This run uses the ASAP7 PDK with modified .lib files. The gates' delay, capacitance and power values were changed, so the results differ from those of the original ASAP7. The other PDK files (.lef, .gds, wire RC) are unchanged.

<file path="config.mk">
export PLATFORM = asap7
export DESIGN_NAME = hazard_scoreboard
export DESIGN_NICKNAME = d
export VERILOG_FILES = /design/src/rtl/hazard_scoreboard.sv
export SDC_FILE = /design/constraint.sdc
export NUM_CORES = 1
export LEC_CHECK = 0
export BC_NLDM_LIB_FILES = /design/modified/asap7sc7p5t_AO_RVT_FF_nldm_211120.lib /design/modified/asap7sc7p5t_INVBUF_RVT_FF_nldm_220122.lib /design/modified/asap7sc7p5t_OA_RVT_FF_nldm_211120.lib /design/modified/asap7sc7p5t_SIMPLE_RVT_FF_nldm_211120.lib /design/modified/asap7sc7p5t_SEQ_RVT_FF_nldm_220123.lib
export BUFFER_PORTS_ARGS = -buffer_cell BUFx3_ASAP7_75t_R
export CAP_MARGIN = 10
export CORE_ASPECT_RATIO = 0.8
export CORE_MARGIN = 0.75
export CORE_UTILIZATION = 55
export CORNER = BC
export DETAILED_ROUTE_END_ITERATION = 10
export PLACE_DENSITY = 0.8
export SETUP_SLACK_MARGIN = 30.0
export SKIP_LAST_GASP = 1
export SYNTH_ARGS = -nofsm -noshare
export SYNTH_HDL_FRONTEND = slang
export SYNTH_SLANG_ARGS = --single-unit
</file>
<file path="constraint.sdc">
# times in ps, capacitances in fF
create_clock -name clk -period 510 [get_ports clk]
set_input_delay 102 -clock clk [delete_from_list [all_inputs] [get_ports clk]]
set_output_delay 102 -clock clk [all_outputs]
set_load 2 [all_outputs]
</file>
<file path="src/rtl/hazard_scoreboard.sv">
// Issue-side hazard scoreboard: tracks in-flight destinations over DEPTH stages
// and picks forward sources or stalls for each source operand of the issuing instruction.
module hazard_scoreboard #(
  parameter int unsigned NREG       = 32,
  parameter int unsigned DEPTH      = 3,
  parameter int unsigned ALU_AVAIL  = 0,
  parameter int unsigned LOAD_AVAIL = 2,
  parameter int unsigned CNT_W      = 16,
  localparam int unsigned RW        = $clog2(NREG),
  localparam int unsigned SW        = $clog2(DEPTH + 1)
) (
  input  logic             clk,
  input  logic             reset,
  input  logic             issue_valid,
  input  logic [RW-1:0]    issue_rd,
  input  logic             issue_wen,
  input  logic             issue_is_load,
  input  logic [RW-1:0]    issue_rs1,
  input  logic [RW-1:0]    issue_rs2,
  input  logic             issue_use1,
  input  logic             issue_use2,
  input  logic             flush,
  output logic             stall,
  output logic [SW-1:0]    fwd_sel1,
  output logic [SW-1:0]    fwd_sel2,
  output logic [CNT_W-1:0] stall_count
);

  logic [DEPTH-1:0] vld_q, vld_d;
  logic [DEPTH-1:0] ld_q, ld_d;
  logic [RW-1:0]    rd_q [DEPTH];
  logic [RW-1:0]    rd_d [DEPTH];
  logic [CNT_W-1:0] cnt_q, cnt_d;

  logic [RW-1:0]    src [2];
  logic [1:0]       use_v;
  logic [1:0]       found;
  logic [1:0]       nready;
  logic [SW-1:0]    sel [2];
  logic             accept;

  // Ascending scan with a found flag so the youngest (lowest stage) match wins.
  always_comb begin
    src[0] = issue_rs1;
    src[1] = issue_rs2;
    use_v  = {issue_use2, issue_use1};
    found  = '0;
    nready = '0;
    sel[0] = '0;
    sel[1] = '0;
    for (int unsigned s = 0; s < 2; s++) begin
      if (use_v[s] && (src[s] != '0)) begin
        for (int unsigned k = 0; k < DEPTH; k++) begin
          if (!found[s] && vld_q[k] && (rd_q[k] == src[s])) begin
            found[s] = 1'b1;
            if (k >= (ld_q[k] ? LOAD_AVAIL : ALU_AVAIL)) sel[s] = SW'(k + 1);
            else                                          nready[s] = 1'b1;
          end
        end
      end
    end
  end

  assign stall       = issue_valid & ~flush & (|nready);
  assign accept      = issue_valid & issue_wen & ~stall & ~flush & (issue_rd != '0);
  assign fwd_sel1    = sel[0];
  assign fwd_sel2    = sel[1];
  assign stall_count = cnt_q;

  always_comb begin
    vld_d[0] = accept;
    rd_d[0]  = issue_rd;
    ld_d[0]  = issue_is_load;
    for (int unsigned k = 1; k < DEPTH; k++) begin
      vld_d[k] = vld_q[k-1];
      rd_d[k]  = rd_q[k-1];
      ld_d[k]  = ld_q[k-1];
    end
    cnt_d = cnt_q;
    if (stall && (cnt_q != '1)) cnt_d = cnt_q + CNT_W'(1);
  end

  always_ff @(posedge clk) begin
    if (reset) begin
      vld_q <= '0;
      ld_q  <= '0;
      cnt_q <= '0;
      for (int unsigned k = 0; k < DEPTH; k++) rd_q[k] <= '0;
    end else begin
      vld_q <= vld_d;
      ld_q  <= ld_d;
      rd_q  <= rd_d;
      cnt_q <= cnt_d;
    end
  end

endmodule

</file>
<file path="asap7_excerpts/config.mk">
# Some lines of asap7/config.mk
# The design's config.mk overrides what is set with ?=.
export DONT_USE_CELLS          = *x1p*_ASAP7* *xp*_ASAP7*
export DONT_USE_CELLS          += SDF* ICG*
export MIN_ROUTING_LAYER       ?= M2
export MIN_CLK_ROUTING_LAYER   ?= M4
export MAX_ROUTING_LAYER       ?= M7
</file>
<file path="asap7_excerpts/tech.lef">
# Some lines of asap7/lef/asap7_tech_1x_201209.lef
LAYER M1
  TYPE ROUTING ;
  DIRECTION VERTICAL ;
  PITCH 0.036 ;
  WIDTH 0.018 ;
END M1
LAYER M2
  TYPE ROUTING ;
  DIRECTION HORIZONTAL ;
  WIDTH 0.018 ;
  PITCH 0.045 0.036 ;
END M2
LAYER M3
  TYPE ROUTING ;
  DIRECTION VERTICAL ;
  PITCH 0.036 ;
  WIDTH 0.018 ;
END M3
LAYER M4
  TYPE ROUTING ;
  DIRECTION HORIZONTAL ;
  PITCH 0.048 ;
  WIDTH 0.024 ;
END M4
LAYER M5
  TYPE ROUTING ;
  DIRECTION VERTICAL ;
  PITCH 0.048 ;
  WIDTH 0.024 ;
END M5
LAYER M6
  TYPE ROUTING ;
  DIRECTION HORIZONTAL ;
  PITCH 0.064 ;
  WIDTH 0.032 ;
END M6
LAYER M7
  TYPE ROUTING ;
  DIRECTION VERTICAL ;
  PITCH 0.064 ;
  WIDTH 0.032 ;
  TYPE ROUTING ;
  DIRECTION VERTICAL ;
END M7
# Some lines of asap7/lef/asap7sc7p5t_28_R_1x_220121a.lef
SITE asap7sc7p5t
  CLASS CORE ;
  SIZE 0.054 BY 0.270 ;
END asap7sc7p5t
</file>
<file path="asap7_excerpts/setRC.tcl">
# Some lines of asap7/setRC.tcl
# kohm/um and fF/um, for estimates until the routed wires are extracted.
set_layer_rc -layer M2 -resistance 4.62311E-02 -capacitance 1.84542E-01
set_layer_rc -layer M3 -resistance 3.63251E-02 -capacitance 1.53955E-01
set_layer_rc -layer M4 -resistance 2.03083E-02 -capacitance 1.89434E-01
set_layer_rc -layer M5 -resistance 1.93005E-02 -capacitance 1.71593E-01
set_layer_rc -layer M6 -resistance 1.18619E-02 -capacitance 1.76146E-01
set_layer_rc -layer M7 -resistance 1.25311E-02 -capacitance 1.47030E-01
set_wire_rc -signal -resistance 3.23151E-02 -capacitance 1.73323E-01
set_wire_rc -clock -resistance 5.13971E-02 -capacitance 1.44549E-01
</file>
<file path="asap7_excerpts/modified/cells.lib">
/* Modified .lib (not the original ASAP7 values) */
/* Excerpt of the modified library that the flow read. It holds, for a selection of cell families,
   the type with the most instances after synthesis (run 1). It also covers part of the worst setup
   path after synthesis (run 1). Some of that path's arcs have their delay table, with only the
   index points near the path's slews and loads. Where several tables fit an arc's edges, the
   slowest sets its delay; tables that set no delay on this path are left out. The other tables are
   samples, cut to their first index points. Units and nominal conditions, the same in each file,
   are given once. Other cells, attributes and tables are omitted. */
/* /design/modified/asap7sc7p5t_AO_RVT_FF_nldm_211120.lib (modified) */
library (asap7sc7p5t_AO_RVT_FF_nldm_211120) {
  delay_model : table_lookup;
  capacitive_load_unit (1,ff);
  leakage_power_unit : "1pW";
  time_unit : "1ps";
  voltage_unit : "1V";
  nom_voltage : 0.77;
  lu_table_template (delay_template_7x7_x1) {
    variable_1 : input_net_transition;
    variable_2 : total_output_net_capacitance;
  }
  cell (AO21x1_ASAP7_75t_R) {
    area : 0.08748;
    leakage_power () {
      value : 56.5904;
    }
    pin (Y) {
      direction : output;
      function : "(A1 * A2) + (B)";
    }
    pin (A1) {
      direction : input;
      capacitance : 0.78121;
      rise_capacitance : 0.78121;
      fall_capacitance : 0.770612;
    }
    pin (A2) {
      direction : input;
      capacitance : 0.799058;
      rise_capacitance : 0.799058;
      fall_capacitance : 0.798841;
    }
    pin (B) {
      direction : input;
      capacitance : 0.799423;
      rise_capacitance : 0.789791;
      fall_capacitance : 0.799423;
    }
  }
  cell (AO22x1_ASAP7_75t_R) {
    area : 0.13122;
    pin (Y) {
      direction : output;
      function : "(A1 * A2) + (B1 * B2)";
      timing () {
        related_pin : "A2";
        timing_sense : positive_unate;
        timing_type : combinational;
        when : "(A1 * !B1 * B2)";
        cell_fall (delay_template_7x7_x1) {
          index_1 ("5, 10, 20");
          index_2 ("0.72, 1.44");
          values ( \
            "19.4163, 21.9977", \
            "20.6498, 23.2375", \
            "23.0833, 25.665" \
          );
        }
      }
    }
    pin (A1) {
      direction : input;
      capacitance : 0.523052;
      rise_capacitance : 0.523052;
      fall_capacitance : 0.522758;
    }
    pin (A2) {
      direction : input;
      capacitance : 0.568377;
      rise_capacitance : 0.561399;
      fall_capacitance : 0.568377;
    }
    pin (B1) {
      direction : input;
      capacitance : 0.553752;
      rise_capacitance : 0.553752;
      fall_capacitance : 0.54721;
    }
    pin (B2) {
      direction : input;
      capacitance : 0.587323;
      rise_capacitance : 0.587323;
      fall_capacitance : 0.586596;
    }
  }
}
/* /design/modified/asap7sc7p5t_INVBUF_RVT_FF_nldm_220122.lib (modified) */
library (asap7sc7p5t_INVBUF_RVT_FF_nldm_211120) {
  lu_table_template (delay_template_7x7_x1) {
    variable_1 : input_net_transition;
    variable_2 : total_output_net_capacitance;
  }
  cell (BUFx2_ASAP7_75t_R) {
    area : 0.0729;
    leakage_power () {
      value : 54.7965;
    }
    pin (Y) {
      direction : output;
      function : "A";
      timing () {
        related_pin : "A";
        timing_sense : positive_unate;
        timing_type : combinational;
        cell_rise (delay_template_7x7_x1) {
          index_1 ("5, 10, 20");
          index_2 ("1.44, 2.88, 5.76");
          values ( \
            "10.0097, 11.8137, 15.0126", \
            "11.2125, 13.0119, 16.2127", \
            "13.344, 15.1322, 18.3249" \
          );
        }
      }
    }
    pin (A) {
      direction : input;
      capacitance : 0.721303;
      rise_capacitance : 0.721303;
      fall_capacitance : 0.720883;
    }
  }
  cell (INVx1_ASAP7_75t_R) {
    area : 0.04374;
    leakage_power () {
      value : 18.5912;
    }
    pin (Y) {
      direction : output;
      function : "!A";
      timing () {
        related_pin : "A";
        timing_sense : negative_unate;
        timing_type : combinational;
        cell_rise (delay_template_7x7_x1) {
          index_1 ("5, 10");
          index_2 ("0.72, 1.44");
          values ( \
            "5.50842, 7.60293", \
            "7.07598, 9.38648" \
          );
        }
      }
    }
    pin (A) {
      direction : input;
      capacitance : 0.717902;
      rise_capacitance : 0.717862;
      fall_capacitance : 0.717902;
    }
  }
}
/* /design/modified/asap7sc7p5t_OA_RVT_FF_nldm_211120.lib (modified) */
library (asap7sc7p5t_OA_RVT_FF_nldm_211120) {
  lu_table_template (delay_template_7x7_x1) {
    variable_1 : input_net_transition;
    variable_2 : total_output_net_capacitance;
  }
  cell (OA211x2_ASAP7_75t_R) {
    area : 0.11664;
    pin (Y) {
      direction : output;
      function : "(A1 * B * C) + (A2 * B * C)";
      timing () {
        related_pin : "A2";
        timing_sense : positive_unate;
        timing_type : combinational;
        cell_fall (delay_template_7x7_x1) {
          index_1 ("5, 10");
          index_2 ("2.88, 5.76");
          values ( \
            "25.5603, 30.1969", \
            "26.8705, 31.5132" \
          );
        }
      }
    }
    pin (A1) {
      direction : input;
      capacitance : 0.616929;
      rise_capacitance : 0.611768;
      fall_capacitance : 0.616929;
    }
    pin (A2) {
      direction : input;
      capacitance : 0.650278;
      rise_capacitance : 0.649876;
      fall_capacitance : 0.650278;
    }
    pin (B) {
      direction : input;
      capacitance : 0.498199;
      rise_capacitance : 0.498199;
      fall_capacitance : 0.490532;
    }
    pin (C) {
      direction : input;
      capacitance : 0.509878;
      rise_capacitance : 0.509878;
      fall_capacitance : 0.500622;
    }
  }
  cell (OAI21x1_ASAP7_75t_R) {
    area : 0.11664;
    leakage_power () {
      value : 42.1243;
    }
    pin (Y) {
      direction : output;
      function : "(!A1 * !A2) + (!B)";
    }
    pin (A1) {
      direction : input;
      capacitance : 1.4127;
      rise_capacitance : 1.4127;
      fall_capacitance : 1.39641;
    }
    pin (A2) {
      direction : input;
      capacitance : 1.22997;
      rise_capacitance : 1.22848;
      fall_capacitance : 1.22997;
    }
    pin (B) {
      direction : input;
      capacitance : 1.57193;
      rise_capacitance : 1.57123;
      fall_capacitance : 1.57193;
    }
  }
}
/* /design/modified/asap7sc7p5t_SIMPLE_RVT_FF_nldm_211120.lib (modified) */
library (asap7sc7p5t_SIMPLE_RVT_FF_nldm_250407) {
  lu_table_template (delay_template_7x7) {
    variable_1 : input_net_transition;
    variable_2 : total_output_net_capacitance;
  }
  power_lut_template (power_template_7x7) {
    variable_1 : input_transition_time;
    variable_2 : total_output_net_capacitance;
  }
  cell (AND2x2_ASAP7_75t_R) {
    area : 0.08748;
    cell_leakage_power : 45.6947;
    leakage_power () {
      value : 45.6947;
    }
    pin (Y) {
      direction : output;
      function : "(A * B)";
    }
    pin (A) {
      direction : input;
      capacitance : 0.599459;
      rise_capacitance : 0.599459;
      fall_capacitance : 0.58749;
    }
    pin (B) {
      direction : input;
      capacitance : 0.611632;
      rise_capacitance : 0.610707;
      fall_capacitance : 0.611632;
    }
  }
  cell (AND4x1_ASAP7_75t_R) {
    area : 0.10206;
    pin (Y) {
      direction : output;
      function : "(A * B * C * D)";
      timing () {
        related_pin : "B";
        timing_sense : positive_unate;
        timing_type : combinational;
        cell_fall (delay_template_7x7) {
          index_1 ("10, 20, 40, 80");
          index_2 ("0.72, 1.44");
          values ( \
            "8.73664, 10.0677", \
            "10.6147, 11.9812", \
            "13.1502, 14.5634", \
            "16.5133, 18.0271" \
          );
        }
      }
    }
    pin (A) {
      direction : input;
      capacitance : 0.697045;
      rise_capacitance : 0.695771;
      fall_capacitance : 0.697045;
    }
    pin (B) {
      direction : input;
      capacitance : 0.650691;
      rise_capacitance : 0.650691;
      fall_capacitance : 0.639515;
    }
    pin (C) {
      direction : input;
      capacitance : 0.648838;
      rise_capacitance : 0.648838;
      fall_capacitance : 0.63667;
    }
    pin (D) {
      direction : input;
      capacitance : 0.667859;
      rise_capacitance : 0.667859;
      fall_capacitance : 0.654919;
    }
  }
  cell (NAND2x1_ASAP7_75t_R) {
    area : 0.08748;
    cell_leakage_power : 74.4833;
    leakage_power () {
      value : 74.4833;
    }
    pin (Y) {
      direction : output;
      function : "(!A) + (!B)";
      timing () {
        related_pin : "A";
        timing_sense : negative_unate;
        timing_type : combinational;
        cell_rise (delay_template_7x7) {
          index_1 ("5, 10, 20");
          index_2 ("0.72, 1.44");
          values ( \
            "8.06514, 10.1475", \
            "9.76974, 11.8645", \
            "12.7861, 15.2785" \
          );
        }
      }
    }
    pin (A) {
      direction : input;
      capacitance : 1.08977;
      rise_capacitance : 1.08977;
      fall_capacitance : 1.05576;
    }
    pin (B) {
      direction : input;
      capacitance : 1.09136;
      rise_capacitance : 1.08973;
      fall_capacitance : 1.09136;
    }
  }
  cell (NOR2x1_ASAP7_75t_R) {
    area : 0.08748;
    cell_leakage_power : 25.6888;
    leakage_power () {
      value : 25.6888;
    }
    pin (Y) {
      direction : output;
      function : "(!A * !B)";
      timing () {
        related_pin : "B";
        timing_sense : negative_unate;
        timing_type : combinational;
        cell_fall (delay_template_7x7) {
          index_1 ("20, 40");
          index_2 ("1.44, 2.88, 5.76");
          values ( \
            "10.1696, 13.8932, 20.0351", \
            "12.92, 17.8066, 25.4131" \
          );
        }
      }
      internal_power () {
        related_pin : "B";
        rise_power (power_template_7x7) {
          index_1 ("5, 10, 20");
          index_2 ("0.72, 1.44");
          values ( \
            "0.349666, 0.357747", \
            "0.340682, 0.347383", \
            "0.339094, 0.342494" \
          );
        }
      }
    }
    pin (A) {
      direction : input;
      capacitance : 1.14391;
      rise_capacitance : 1.10539;
      fall_capacitance : 1.14391;
    }
    pin (B) {
      direction : input;
      capacitance : 1.1594;
      rise_capacitance : 1.1594;
      fall_capacitance : 1.15734;
    }
  }
  cell (OR3x1_ASAP7_75t_R) {
    area : 0.08748;
    cell_leakage_power : 63.3418;
    leakage_power () {
      value : 63.3418;
    }
    pin (Y) {
      direction : output;
      function : "(A) + (B) + (C)";
    }
    pin (A) {
      direction : input;
      capacitance : 0.607936;
      rise_capacitance : 0.607936;
      fall_capacitance : 0.606794;
    }
    pin (B) {
      direction : input;
      capacitance : 0.570264;
      rise_capacitance : 0.559358;
      fall_capacitance : 0.570264;
    }
    pin (C) {
      direction : input;
      capacitance : 0.601029;
      rise_capacitance : 0.588842;
      fall_capacitance : 0.601029;
    }
  }
  cell (OR4x1_ASAP7_75t_R) {
    area : 0.10206;
    pin (Y) {
      direction : output;
      function : "(A) + (B) + (C) + (D)";
      timing () {
        related_pin : "D";
        timing_sense : positive_unate;
        timing_type : combinational;
        cell_fall (delay_template_7x7) {
          index_1 ("5, 10");
          index_2 ("0.72, 1.44, 2.88");
          values ( \
            "18.5985, 20.6992, 24.1353", \
            "19.1789, 21.278, 24.7105" \
          );
        }
      }
    }
    pin (A) {
      direction : input;
      capacitance : 0.610945;
      rise_capacitance : 0.610945;
      fall_capacitance : 0.609503;
    }
    pin (B) {
      direction : input;
      capacitance : 0.57069;
      rise_capacitance : 0.559994;
      fall_capacitance : 0.57069;
    }
    pin (C) {
      direction : input;
      capacitance : 0.569471;
      rise_capacitance : 0.557689;
      fall_capacitance : 0.569471;
    }
    pin (D) {
      direction : input;
      capacitance : 0.586312;
      rise_capacitance : 0.573503;
      fall_capacitance : 0.586312;
    }
  }
  cell (XOR2x2_ASAP7_75t_R) {
    area : 0.16038;
    cell_leakage_power : 74.1284;
    leakage_power () {
      value : 74.1284;
    }
    pin (Y) {
      direction : output;
      function : "(A * !B) + (!A * B)";
      timing () {
        related_pin : "A";
        timing_sense : non_unate;
        timing_type : combinational;
        cell_rise (delay_template_7x7) {
          index_1 ("5, 10");
          index_2 ("1.44, 2.88");
          values ( \
            "19.9503, 22.183", \
            "21.2175, 23.4539" \
          );
        }
      }
      internal_power () {
        related_pin : "B";
        rise_power (power_template_7x7) {
          index_1 ("5, 10, 20");
          index_2 ("1.44, 2.88, 5.76");
          values ( \
            "1.4571, 1.47232, 1.49742", \
            "1.4433, 1.46159, 1.48146", \
            "1.43549, 1.45265, 1.4749" \
          );
        }
      }
    }
    pin (A) {
      direction : input;
      capacitance : 1.04562;
      rise_capacitance : 0.964655;
      fall_capacitance : 1.04562;
    }
    pin (B) {
      direction : input;
      capacitance : 1.13583;
      rise_capacitance : 1.13583;
      fall_capacitance : 1.12896;
    }
  }
}
/* /design/modified/asap7sc7p5t_SEQ_RVT_FF_nldm_220123.lib (modified) */
library (asap7sc7p5t_SEQ_RVT_FF_nldm_220123) {
  lu_table_template (delay_template_7x7) {
    variable_1 : input_net_transition;
    variable_2 : total_output_net_capacitance;
  }
  power_lut_template (passive_power_template_7x1) {
    variable_1 : input_transition_time;
  }
  cell (DFFHQNx1_ASAP7_75t_R) {
    area : 0.2916;
    leakage_power () {
      value : 116.037;
    }
    pin (QN) {
      direction : output;
      function : "IQN";
      timing () {
        related_pin : "CLK";
        timing_sense : non_unate;
        timing_type : rising_edge;
        cell_rise (delay_template_7x7) {
          index_1 ("5, 10, 20");
          index_2 ("0.72, 1.44, 2.88");
          values ( \
            "28.3541, 31.1524, 35.7276", \
            "29.6754, 32.4402, 37.0206", \
            "31.829, 34.629, 39.2034" \
          );
        }
      }
    }
    pin (CLK) {
      direction : input;
      capacitance : 0.605532;
      rise_capacitance : 0.600241;
      fall_capacitance : 0.605532;
      internal_power () {
        when : "(!D * !QN)";
        fall_power (passive_power_template_7x1) {
          index_1 ("5, 10");
          values ( \
            "0.82483, 0.818172" \
          );
        }
      }
    }
    pin (D) {
      direction : input;
      capacitance : 0.720766;
      rise_capacitance : 0.720766;
      fall_capacitance : 0.718337;
    }
    ff (IQN,IQNN) {
      clocked_on : "CLK";
      next_state : "!D";
    }
  }
}
</file>
Results with the modified .lib:
Yosys cells after proc, flatten, opt, wreduce, memory -nomap -nowiden
Cells that the tools add are included.

Bits of input ports: 23. Flip-flop bits (word level): 37. Logic and storage cells: 83. Output and inout port bits: 21.

Add/sub/neg operators: 1. Reductions and logical operators: 21. Bitwise logic cells: 8. Magnitude comparators: 3. Multiplexer cells: 37. Eq/ne operators: 7.

Operator list (number): == test 5 bit (6); 2-to-1 mux 2 bit (14); 2-to-1 mux 1 bit (23); adder 16 x 1 -> 16 bit (second input constant) (1); != test 16 bit (second input constant) (1); nonzero test 5 bit (3); logical AND 1 bit (13); bitwise AND 1 bit (6); >= comparator 1 x 2 -> 1 bit (first input constant) (2); logical NOT 1 bit (4); >= comparator 2 bit (first input constant) (1); inverter 1 bit (2); OR reduction 2 bit (1).

Longest topological paths before layout
Gate-level depths: netlist (run 1).

Depth in word-level cells: 20. Gate-level depth with buffers: 10. Depth with buffers taken out: 8.

Worst setup path before layout (run 1)
No wires, ideal clock.

Path type: input to output. From: input port issue_rs1[3]. To: output port stall. Data required time: 408.0 ps. Path buffers: 0. Slack: 181.1 ps. Stages: 7. Arrival time: 226.9 ps. Path through: AO22x1 OR4x1 OR3x1 AND4x1 OA211x2 NOR2x1 NOR2x1.

Longest elaborated chain between the ends: 16. Elaborated cells on any way between the ends: 24. Classes of those cells: eq/ne: 3; mux: 10; bitwise: 1; reduce/logical: 10.

RTL lines: start, declared (RTL line 18) `input logic [RW-1:0] issue_rs1,`; == test 5 bit (RTL line 54) `if (!found[s] && vld_q[k] && (rd_q[k] == src[s])) begin`; logical AND 1 bit (RTL line 54); 2-to-1 mux 1 bit (RTL line 54); 2-to-1 mux 1 bit (RTL line 52) `if (use_v[s] && (src[s] != '0)) begin`; logical NOT 1 bit (RTL line 54); logical AND 1 bit (2 in series) (RTL line 54); 2-to-1 mux 1 bit (RTL line 54); 2-to-1 mux 1 bit (RTL line 52); logical NOT 1 bit (RTL line 54); logical AND 1 bit (2 in series) (RTL line 54); 2-to-1 mux 1 bit (RTL line 54); 2-to-1 mux 1 bit (*) (RTL line 52); OR reduction 2 bit (*) (RTL line 64) `assign stall = issue_valid & ~flush & (|nready);`; bitwise AND 1 bit (*) (RTL line 64); end, declared (RTL line 23) `output logic stall,`.

Mark *: on every way between the ends. The rest lies on a longest branch, timed or not. The select of a mux whose other input is x is not followed.

Worst setup path in the final report (run 1)
From: input port issue_rs1[2]. To: output port stall.

The elaborated chain is that of the path after synthesis.

The excerpt's cells in the synthesized netlist (run 1)
Cells by type: DFFHQNx1 (number 36, total area 10.498 um^2); INVx1 (number 28, total area 1.225 um^2); NOR2x1 (number 18, total area 1.575 um^2); OAI21x1 (number 13, total area 1.516 um^2); XOR2x2 (number 11, total area 1.764 um^2); OA211x2 (number 10, total area 1.166 um^2); AND2x2 (number 10, total area 0.875 um^2); AND4x1 (number 8, total area 0.816 um^2); OR3x1 (number 8, total area 0.700 um^2); AO21x1 (number 7, total area 0.612 um^2); NAND2x1 (number 7, total area 0.612 um^2); OR4x1 (number 5, total area 0.510 um^2); BUFx2 (number 5, total area 0.364 um^2); AO22x1 (number 2, total area 0.262 um^2); other types (20) (number 46, total area 5.832 um^2); total (number 214, total area 28.329 um^2).

Cell delays on the worst setup path before layout (run 1)
No wires, ideal clock.

Path type: input to output. Input arrival: 102.0 ps.

Arcs: AO22x1 (pins A2->Y, edge in and out fall->fall, input transition 0.0 ps, fanout 1, output load 0.59 fF, cell delay 17.7 ps); OR4x1 (pins D->Y, edge in and out fall->fall, input transition 8.6 ps, fanout 1, output load 0.60 fF, cell delay 18.7 ps); OR3x1 (pins C->Y, edge in and out fall->fall, input transition 6.8 ps, fanout 5, output load 4.72 fF, cell delay 23.1 ps); AND4x1 (pins B->Y, edge in and out fall->fall, input transition 20.1 ps, fanout 1, output load 0.65 fF, cell delay 10.5 ps); OA211x2 (pins A2->Y, edge in and out fall->fall, input transition 4.6 ps, fanout 3, output load 3.04 fF, cell delay 25.7 ps); NOR2x1 (pins B->Y, edge in and out fall->rise, input transition 15.6 ps, fanout 5, output load 4.30 fF, cell delay 16.6 ps); NOR2x1 (pins B->Y, edge in and out rise->fall, input transition 26.2 ps, fanout 1, output load 2.00 fF, cell delay 12.6 ps).

Arrival time: 226.9 ps. Data required time: 408.0 ps. Slack: 181.1 ps.

Results with the modified .lib:
==> results, run 1 <==
- The routed design has 501 um of wire.
- For this run, the total global-route usage over all layers was measured as approximately 9.0%.
- The count of port buffers added during placement is 43.
- The share of synthesized area in the top cell type comes to a little under two fifths.
- For this run, the leading register cell type out of synthesis is DFFHQNx1_ASAP7_75t_R.
- The signal arrival time at the worst endpoint is around 260 ps.
- The total grt overflow is 0.
- The netlist area before placement is 28.33 sq um.
- The layout has 285 filler cells.
- The design draws 212.7 uW.
- Setup violations remaining at the end of the flow were counted as 0.
- Of all flip-flops after synthesis, the portion carrying an async set or reset was 0%.
- The setup slack after layout is 150.5 ps.
- The flow ran to the end, and the final reports show no timing, DRC or antenna violations.
- The worst hold path belongs to the class flip-flop to flip-flop.
- The CTS clock-pin slew for the worst setup and hold paths is 19 ps.
- The worst setup path is launched from an input port.
- The worst setup path is of the input port to output pin kind.
- The top cell types in the final layout, fill and taps aside, are 43 x BUFx3_ASAP7_75t_R, 36 x DFFHQNx1_ASAP7_75t_R, 30 x INVx1_ASAP7_75t_R, 18 x NOR2x1_ASAP7_75t_R, 13 x OAI21x1_ASAP7_75t_R.
- After synthesis the netlist holds a flip-flop and latch count of 36.
- Setup total negative slack on the finished layout was measured at 0 ps.
- The number of primary I/O pins is 44.
- The initial detailed-routing violation count is 34.
- Entering global routing, the biggest net connects 23 pins.
- The worst setup slack before clock tree synthesis is about 150 ps.
- The clock insertion delay at the later pin of the skew report is between 30 and 40 ps.
- In this run the clock root is driven by a BUFx2_ASAP7_75t_R.
- Dividing the detail-routed via count by the number of cells gives 6.645.
- The number of nets with antenna violations after detailed routing is 0.
- The number of distinct library cell variants in the gate-level netlist after synthesis is 34.
- Setup repair after global routing left no endpoint under its margin.
- The CTS tree is built.
- The synthesized area per cell is 0.1324 sq um.
- Counting the buffers created by CTS gives 5.
- The normalized max-slew margin is between 50% and 60%.
- IR analysis of the VDD net gives a maximum drop of between 2 and 3 mV.
- The number of warnings printed during yosys synthesis is 1.
- The clock passes through at most 2 buffers.
- The period utilization is 70.48%.
- The share of the core filled with cells is about 67%.
- The first TritonRoute pass finished after 2 iterations.
- The die is 7.918 um tall.
- The via count of the first global-routing pass is approximately 2000.
- The fmax is between 2000 and 3000 MHz.
- Ranked by total cell area, the synthesized netlist is headed by DFFHQNx1_ASAP7_75t_R 37%, XOR2x2_ASAP7_75t_R 6.2%, NOR2x1_ASAP7_75t_R 5.6%.
- On the final layout, the worst clock skew is 2.406 ps.
- The footprint of the multi-input gates is 16.01 sq um.
- The area overhead of the layout relative to synthesis is 18.12%.
- In this run the horizontal extent of the chip is 9.523 um.
- In the routed design, unresolved DRC markers number 0.
- For the finished layout, the period the worst path requires is roughly 360 ps.
- The count of nets after finishing is 280.
- The effective utilization at floorplan is between 50% and 60%.
- The reported leakage power is between 10 and 15 nW.
- Across the whole layout, storage elements account for approximately 10 sq um.
- The routed length per instance is ~1.6 um.
- The total number of clock tree sinks is 36.
- The share of synthesized area occupied by flip-flops and latches is between 30% and 40%.
- The core footprint is around 50 sq um.
- The number of pins exceeding their max-slew limit in the final report is 0.
- The first global-routing pass estimated 844 um of wire.
- The total power divided by cell area is 6355 nW/um^2.
- The final number of hold-violating endpoints came to 0.
- The max-capacitance violation count is 0.
- The diode insertion count for antenna repair is 0.
- The share of cells above drive strength 1 is 39.92%.
- The number of setup buffers added after CTS is 0.
- The total number of vias is slightly above 2000.
- The post-cts gate resize count is 0.
- The number of placement rows is 23.
- For the pin with the worst max-slew slack, the measured transition is between 150 and 200 ps.
- The maximum fanout along the worst path is 6.
- In this run, post-CTS hold repair placed 0 buffers.
- The number of H-tree levels is 2.
- The endpoint required time on the critical path is 408 ps.
- The dominant cell type by area after synthesis is DFFHQNx1_ASAP7_75t_R.
- The endpoint kind of the worst setup timing path is an output pin.
- The die covers ~75 sq um.
- The cell count after synthesis is roughly 210.
- The global placement routability congestion is around 0.57.
- After legalization and detailed placement, the total HPWL measured about 400 um.
- The number of nets in the synthesized netlist is between 200 and 250.
- The library cell used most frequently in the layout, excluding fill and tap cells, is BUFx3_ASAP7_75t_R.
==> worst paths after layout <==
| kind | slack [ps] | from | cells after the start | to |
|---|---|---|---|---|
| max | 151 | issue_rs1[2] | 9 | stall |
| max reg2reg | 234 | rd_d[8] | 7 | stall_count[5] |
| min reg2reg | 36 | vld_q[0] | 1 | vld_q[1] |
| min | 36 | vld_q[0] | 1 | vld_q[1] |
==> cells by family after synthesis <==
logic type                count (synthesis)  share of synthesized area [%]
DFF                                      36                          37.06
xor gates and xnor gates                 19                          10.76
buffers and inverters                    35                          6.433
AOI/OAI and AO/OA                        46                          19.30
and+or+nand+nor                          78                          26.45
==> Yosys cell counts (all sizes together), types with 2 or more instances <==
cell type   n
AND2       10
AND3        6
AND4        8
AO21        7
AO22        2
AOI21       5
BUF         7
DFFHQN     36
INV        28
NAND2       7
NOR2       18
OA211      10
OAI21      13
OAI22       3
OR2         6
OR3        10
OR4         7
OR5         5
XNOR2       8
XOR2       11
==> worst max-delay path, stage by stage <==
cell	delay, ps
BUFx3_ASAP7_75t_R	12
AO22x1_ASAP7_75t_R	21
OR4x1_ASAP7_75t_R	19
OR3x1_ASAP7_75t_R	24
AND4x1_ASAP7_75t_R	11
OA211x2_ASAP7_75t_R	26
NOR2x1_ASAP7_75t_R	18
NOR2x1_ASAP7_75t_R	10
BUFx3_ASAP7_75t_R	12
==> area by class of cell <==
class	count	area share [%]
clock buffer	6	1.612
clock inverter	2	0.2614
sequential	36	31.37
multi-input combinational	143	47.84
timing repair buffer	43	11.24
tap	46	4.009
inverter	28	3.660
==> metal layers <==
layer | wire (um) | global-route usage [%] | share of wire (%)
M7 | 0 | 0 | 0
M4 | 44 | 3.485 | 8.8
M3 | 216 | 16.06 | 43
M5 | 20 | 2.761 | 4.0
M6 | 0 | 0 | 0
M2 | 220 | 21.61 | 44
==> where the power goes <==
group	internal (mW)	switching, mW	total, mW
Sequential	0.122	0.00378	0.125
Combinational	0.0150	0.0114	0.0264
Clock	0.0231	0.0378	0.0609
Total	0.160	0.0530	0.213
==> stage by stage <==
step | instance area (sq um) | cells | hold slack (ps)
5_1_grt | 33.46 | 304 | 36.97
2_1_floorplan | 28.33 | 214 | 33.08
3_5_place_dp | 32.83 | 296 | 35.52
4_1_cts | 33.46 | 304 | 35.20
6_report | 33.46 | 304 | 35.70
3_3_place_gp | 32.83 | 296 | 35.61
==> registers in the layout (all words and copies together), names as in the netlist <==
register and count:
ld_q 2, rd_d 10, rd_q 5, stall_count 16, vld_q 3
Power figures use the tool's default switching activity.
==> run 2: changes to the inputs <==
==> constraint.sdc (replaced) <==
# times in ps, capacitances in fF
create_clock -name clk -period 340 [get_ports clk]
set_input_delay 68 -clock clk [delete_from_list [all_inputs] [get_ports clk]]
set_output_delay 68 -clock clk [all_outputs]
set_load 2 [all_outputs]
Results with the modified .lib:
==> run 2 against run 1 <==
Sequential share of layout area is 0.43 points lower. Register-to-register slack worse by 130 ps. Critical path depth is 1 lower. Sequential power is 50% higher. Non-clock buffer count is 1 higher. Utilization is 0.94 points higher. Combinational power is 49% higher. Final area is 1.4% higher. Power is 70% higher. Die area stayed put. Flip-flop and latch count stayed put. Critical path type is now flip-flop to output pin. Critical endpoint unchanged. Largest power group unchanged.
==> results, run 2 (same netlist as run 1, synthesis figures left out) <==
- The flow ran to the end, and the final reports show no timing, DRC or antenna violations.
- The horizontal die dimension is 9.523 um (unchanged).
- The fraction of power spent switching nets is 24.68% (-0.23 points).
- The number of nets with antenna violations after detailed routing was 0 (unchanged).
- The portion of total power attributed to combinational logic came to 10.9% (-1.5 points).
- TritonCTS built the clock tree.
- The hold path depth came to 1 (unchanged).
- The worst-case reg-to-reg path depth was 9 (+2).
- The worst vdd rail ir drop came to 4.017 mV (+58%).
- The design internal power was 272.7 uW (+71%).
- The setup slack of the most critical reg-to-reg path was 103 ps (-131 ps).
- The core footprint came to 49.63 sq um (unchanged).
- The total power divided by cell area is 10670 nW/um^2 (+68%).
- In this run the most critical hold path is launched from vld_q[1].
- The post-cts gate resize count is 0 (unchanged).
- The cell repeated most along the worst path is NOR2x1_ASAP7_75t_R.
- The cell area after placement was 32.92 sq um (+0.27%).
- The post-detailed-route via-to-cell ratio is 6.557 (-1.3%).
- The maximum clock insertion buffer count is 2 (unchanged).
- The largest clock skew in the final design is 2.782 ps (+0.3759 ps).
- The endpoint required time on the critical path is 272 ps (-136 ps).
- The total die area came to 75.40 sq um (unchanged).
- The highest cell delay on the worst timing path is 46 ps (+20 ps).
- The total number of vias is 2000 (-0.99%).
- The final count of negative-setup-slack endpoints is 0 (unchanged).
- The clock buffer count from CTS is 5 (unchanged).
- The net switching power is 89.33 uW (+69%).
- The number of placement rows was 23 (unchanged).
- The slew of the pin with the lowest slew margin is 107.0 ps (-45.41 ps).
- The diode insertion count for antenna repair is 0 (unchanged).
- The total wire length after detailed routing is 489 um (-2.4%).
- The period utilization is roughly 90%.
- The maximum fanout along the worst path is 5 (-1).
- The slowest stage of the critical path belongs to the cell DFFHQNx1_ASAP7_75t_R.
- The first-pass GRT wire length is 816 um (-3.3%).
- The top cell types in the final layout, fill and taps aside, are 44 x BUFx3_ASAP7_75t_R, 36 x DFFHQNx1_ASAP7_75t_R, 28 x INVx1_ASAP7_75t_R, 18 x NOR2x1_ASAP7_75t_R, 13 x OAI21x1_ASAP7_75t_R.
- The number of setup buffers added after CTS is 0 (unchanged).
- The signal arrival time at the worst endpoint is 230 ps (-28 ps).
- The reported leakage power is 14.72 nW (+2.6%).
- The count of port buffers added during placement came to 43 (unchanged).
- The buffers plus inverters on the worst setup path was 1 (-1).
- The cell count after placement is 297 (+0.34%).
- The number of H-tree levels was 2 (unchanged).
- The leading cell type in the layout, fill and taps excluded is BUFx3_ASAP7_75t_R.
- The share of cells above drive strength 1 is 40.93% (+1.0 points).
- The number of pins exceeding their max-slew limit in the final report is 0 (unchanged).
- The family with the most delay on the worst path is simple AND/OR/NAND/NOR gates.
- The half-perimeter wire length of the detailed placement result is 392.2 um (-3.1%).
- The initial detailed-routing violation count was 34 (unchanged).
- For this run, the top clock speed supported by timing is ~3400 MHz.
- STA classifies the critical path startpoint as a flip-flop.
- The final sum of negative setup slack came to 0 ps (unchanged).
- The routed length per instance was 1.603 um (-2.7%).
- The worst register-to-register path begins at rd_d[8].
- The capture point of the worst reg-to-reg path is stall_count[3].
- In this run the clock root is driven by a BUFx2_ASAP7_75t_R.
- The worst hold path belongs to the class flip-flop to flip-flop.
- The path with the worst hold slack has its endpoint at vld_q[2].
- The max-capacitance violation count was 0 (unchanged).
- The total routing resource utilization after global routing was 8.689% (-0.27 points).
- The CTS clock-pin slew for the worst setup and hold paths was 23 ps (+4 ps).
- The via count of the first global-routing pass is 1910 (-5.4%).
- The global placement routability congestion is 0.5701 (about the same).
- The endpoint kind of the worst setup timing path is an output pin.
- The number of buffers added to fix hold violations after cts came to 0 (unchanged).
- The total grt overflow is 0 (unchanged).
- The remaining design rule violation count is 0 (unchanged).
- The sequential share of power came to 51.9% (-7.1 points).
- The total number of clock tree sinks came to 36 (unchanged).
- The post-layout instance count excluding filler cells is 305 (+0.33%).
- The critical path goes through AO22x1, OR4x1, OR3x1, AND4x1, OA211x2, NOR2x1, NOR2x1, BUFx3.
- The number of flip-flops in the largest register is 16 (unchanged).
- The count of nets after finishing is 281 (+0.36%).
- The effective utilization at floorplan is 57.08% (unchanged).
- The critical path is of the flip-flop to output pin type.
- Counting I/O delays and the setup requirement, the final critical path takes roughly 300 ps.
- The total of fill cells in the finished design was 277 (-2.8%).
- The number of primary I/O pins is 44 (unchanged).
- The pin count of the biggest net entering global routing is 23 (unchanged).
- The height of the die is 7.918 um (unchanged).
- The area growth from synthesis to layout is 19.76%.
- The share of total power in the clock network is 37.2% (+8.6 points).
- The final number of hold-violating endpoints is 0 (unchanged).
- The final standard cell area without fillers is 33.93 sq um (+1.4%).
- The worst slack on hold paths is 36.53 ps (+0.8328 ps).
- The normalized max-slew margin was 66.56% (+14 points).
- The clock insertion delay at the later pin of the skew report is 33 ps (+2 ps).
- Setup repair after global routing left no endpoint under its margin.
- The count of TritonRoute iterations in the first routing pass is 4 (+2).
## run 2: cell count changes in the layout (fill, tap and decap cells not counted)
cell and change:
INVx1_ASAP7_75t_R -2, BUFx8_ASAP7_75t_R -1, BUFx3_ASAP7_75t_R +1, INVx4_ASAP7_75t_R +1, BUFx12_ASAP7_75t_R +1, BUFx16f_ASAP7_75t_R +1
## run 2: power by group through the flow
stage	clock [mW]	sequential, mW	combinational (mW)
2_1_floorplan	0	0.194	0.0263
3_3_place_gp	0	0.195	0.0392
3_5_place_dp	0	0.195	0.0394
4_1_cts	0.135	0.188	0.0395
5_1_grt	0.140	0.188	0.0409
6_report	0.135	0.188	0.0394
## run 2: worst max path at each step
stage,start,endpoint,slack (ps),cells past startpoint
final,rd_d[8],stall,42,8
after floorplan,issue_rs1[3],stall,79,7
after global routing,rd_d[8],stall,35,8
after global placement,issue_rs1[2],stall,50,9
after CTS,rd_d[8],stall,44,8
after detailed placement,issue_rs1[2],stall,50,9
## run 2: layer usage
layer	up-vias	share of wire (%)	global-route usage (%)	wire, um
M1	825	-	-	-
M2	1031	44	20.99	216
M3	113	42	14.78	203
M4	31	9.4	3.761	46
M5	0	4.7	3.241	23
M6	0	0	0	0
M7	-	0	0	0
## run 2: area by class of cell
cell class | count | area (sq um) | area share, %
multi-input cells | 143 | 16.01 | 47.19
clock buffers | 7 | 0.9185 | 2.707
inverters | 28 | 1.225 | 3.610
clock inverters | 1 | 0.08748 | 0.2578
repair buffers | 44 | 3.849 | 11.35
flip-flops and latches | 36 | 10.50 | 30.94
well taps | 46 | 1.341 | 3.954
## run 2: through the flow
step / utilization, % / worst slack, ps / power, mW
after floorplan: - / 79.13 / 0.2201
after global placement: 66.33 / 50.41 / 0.2341
after detailed placement: 66.33 / 49.98 / 0.2343
after CTS: 68.36 / 43.60 / 0.3623
after global routing: 68.36 / 34.91 / 0.3686
final: 68.36 / 42.20 / 0.3620
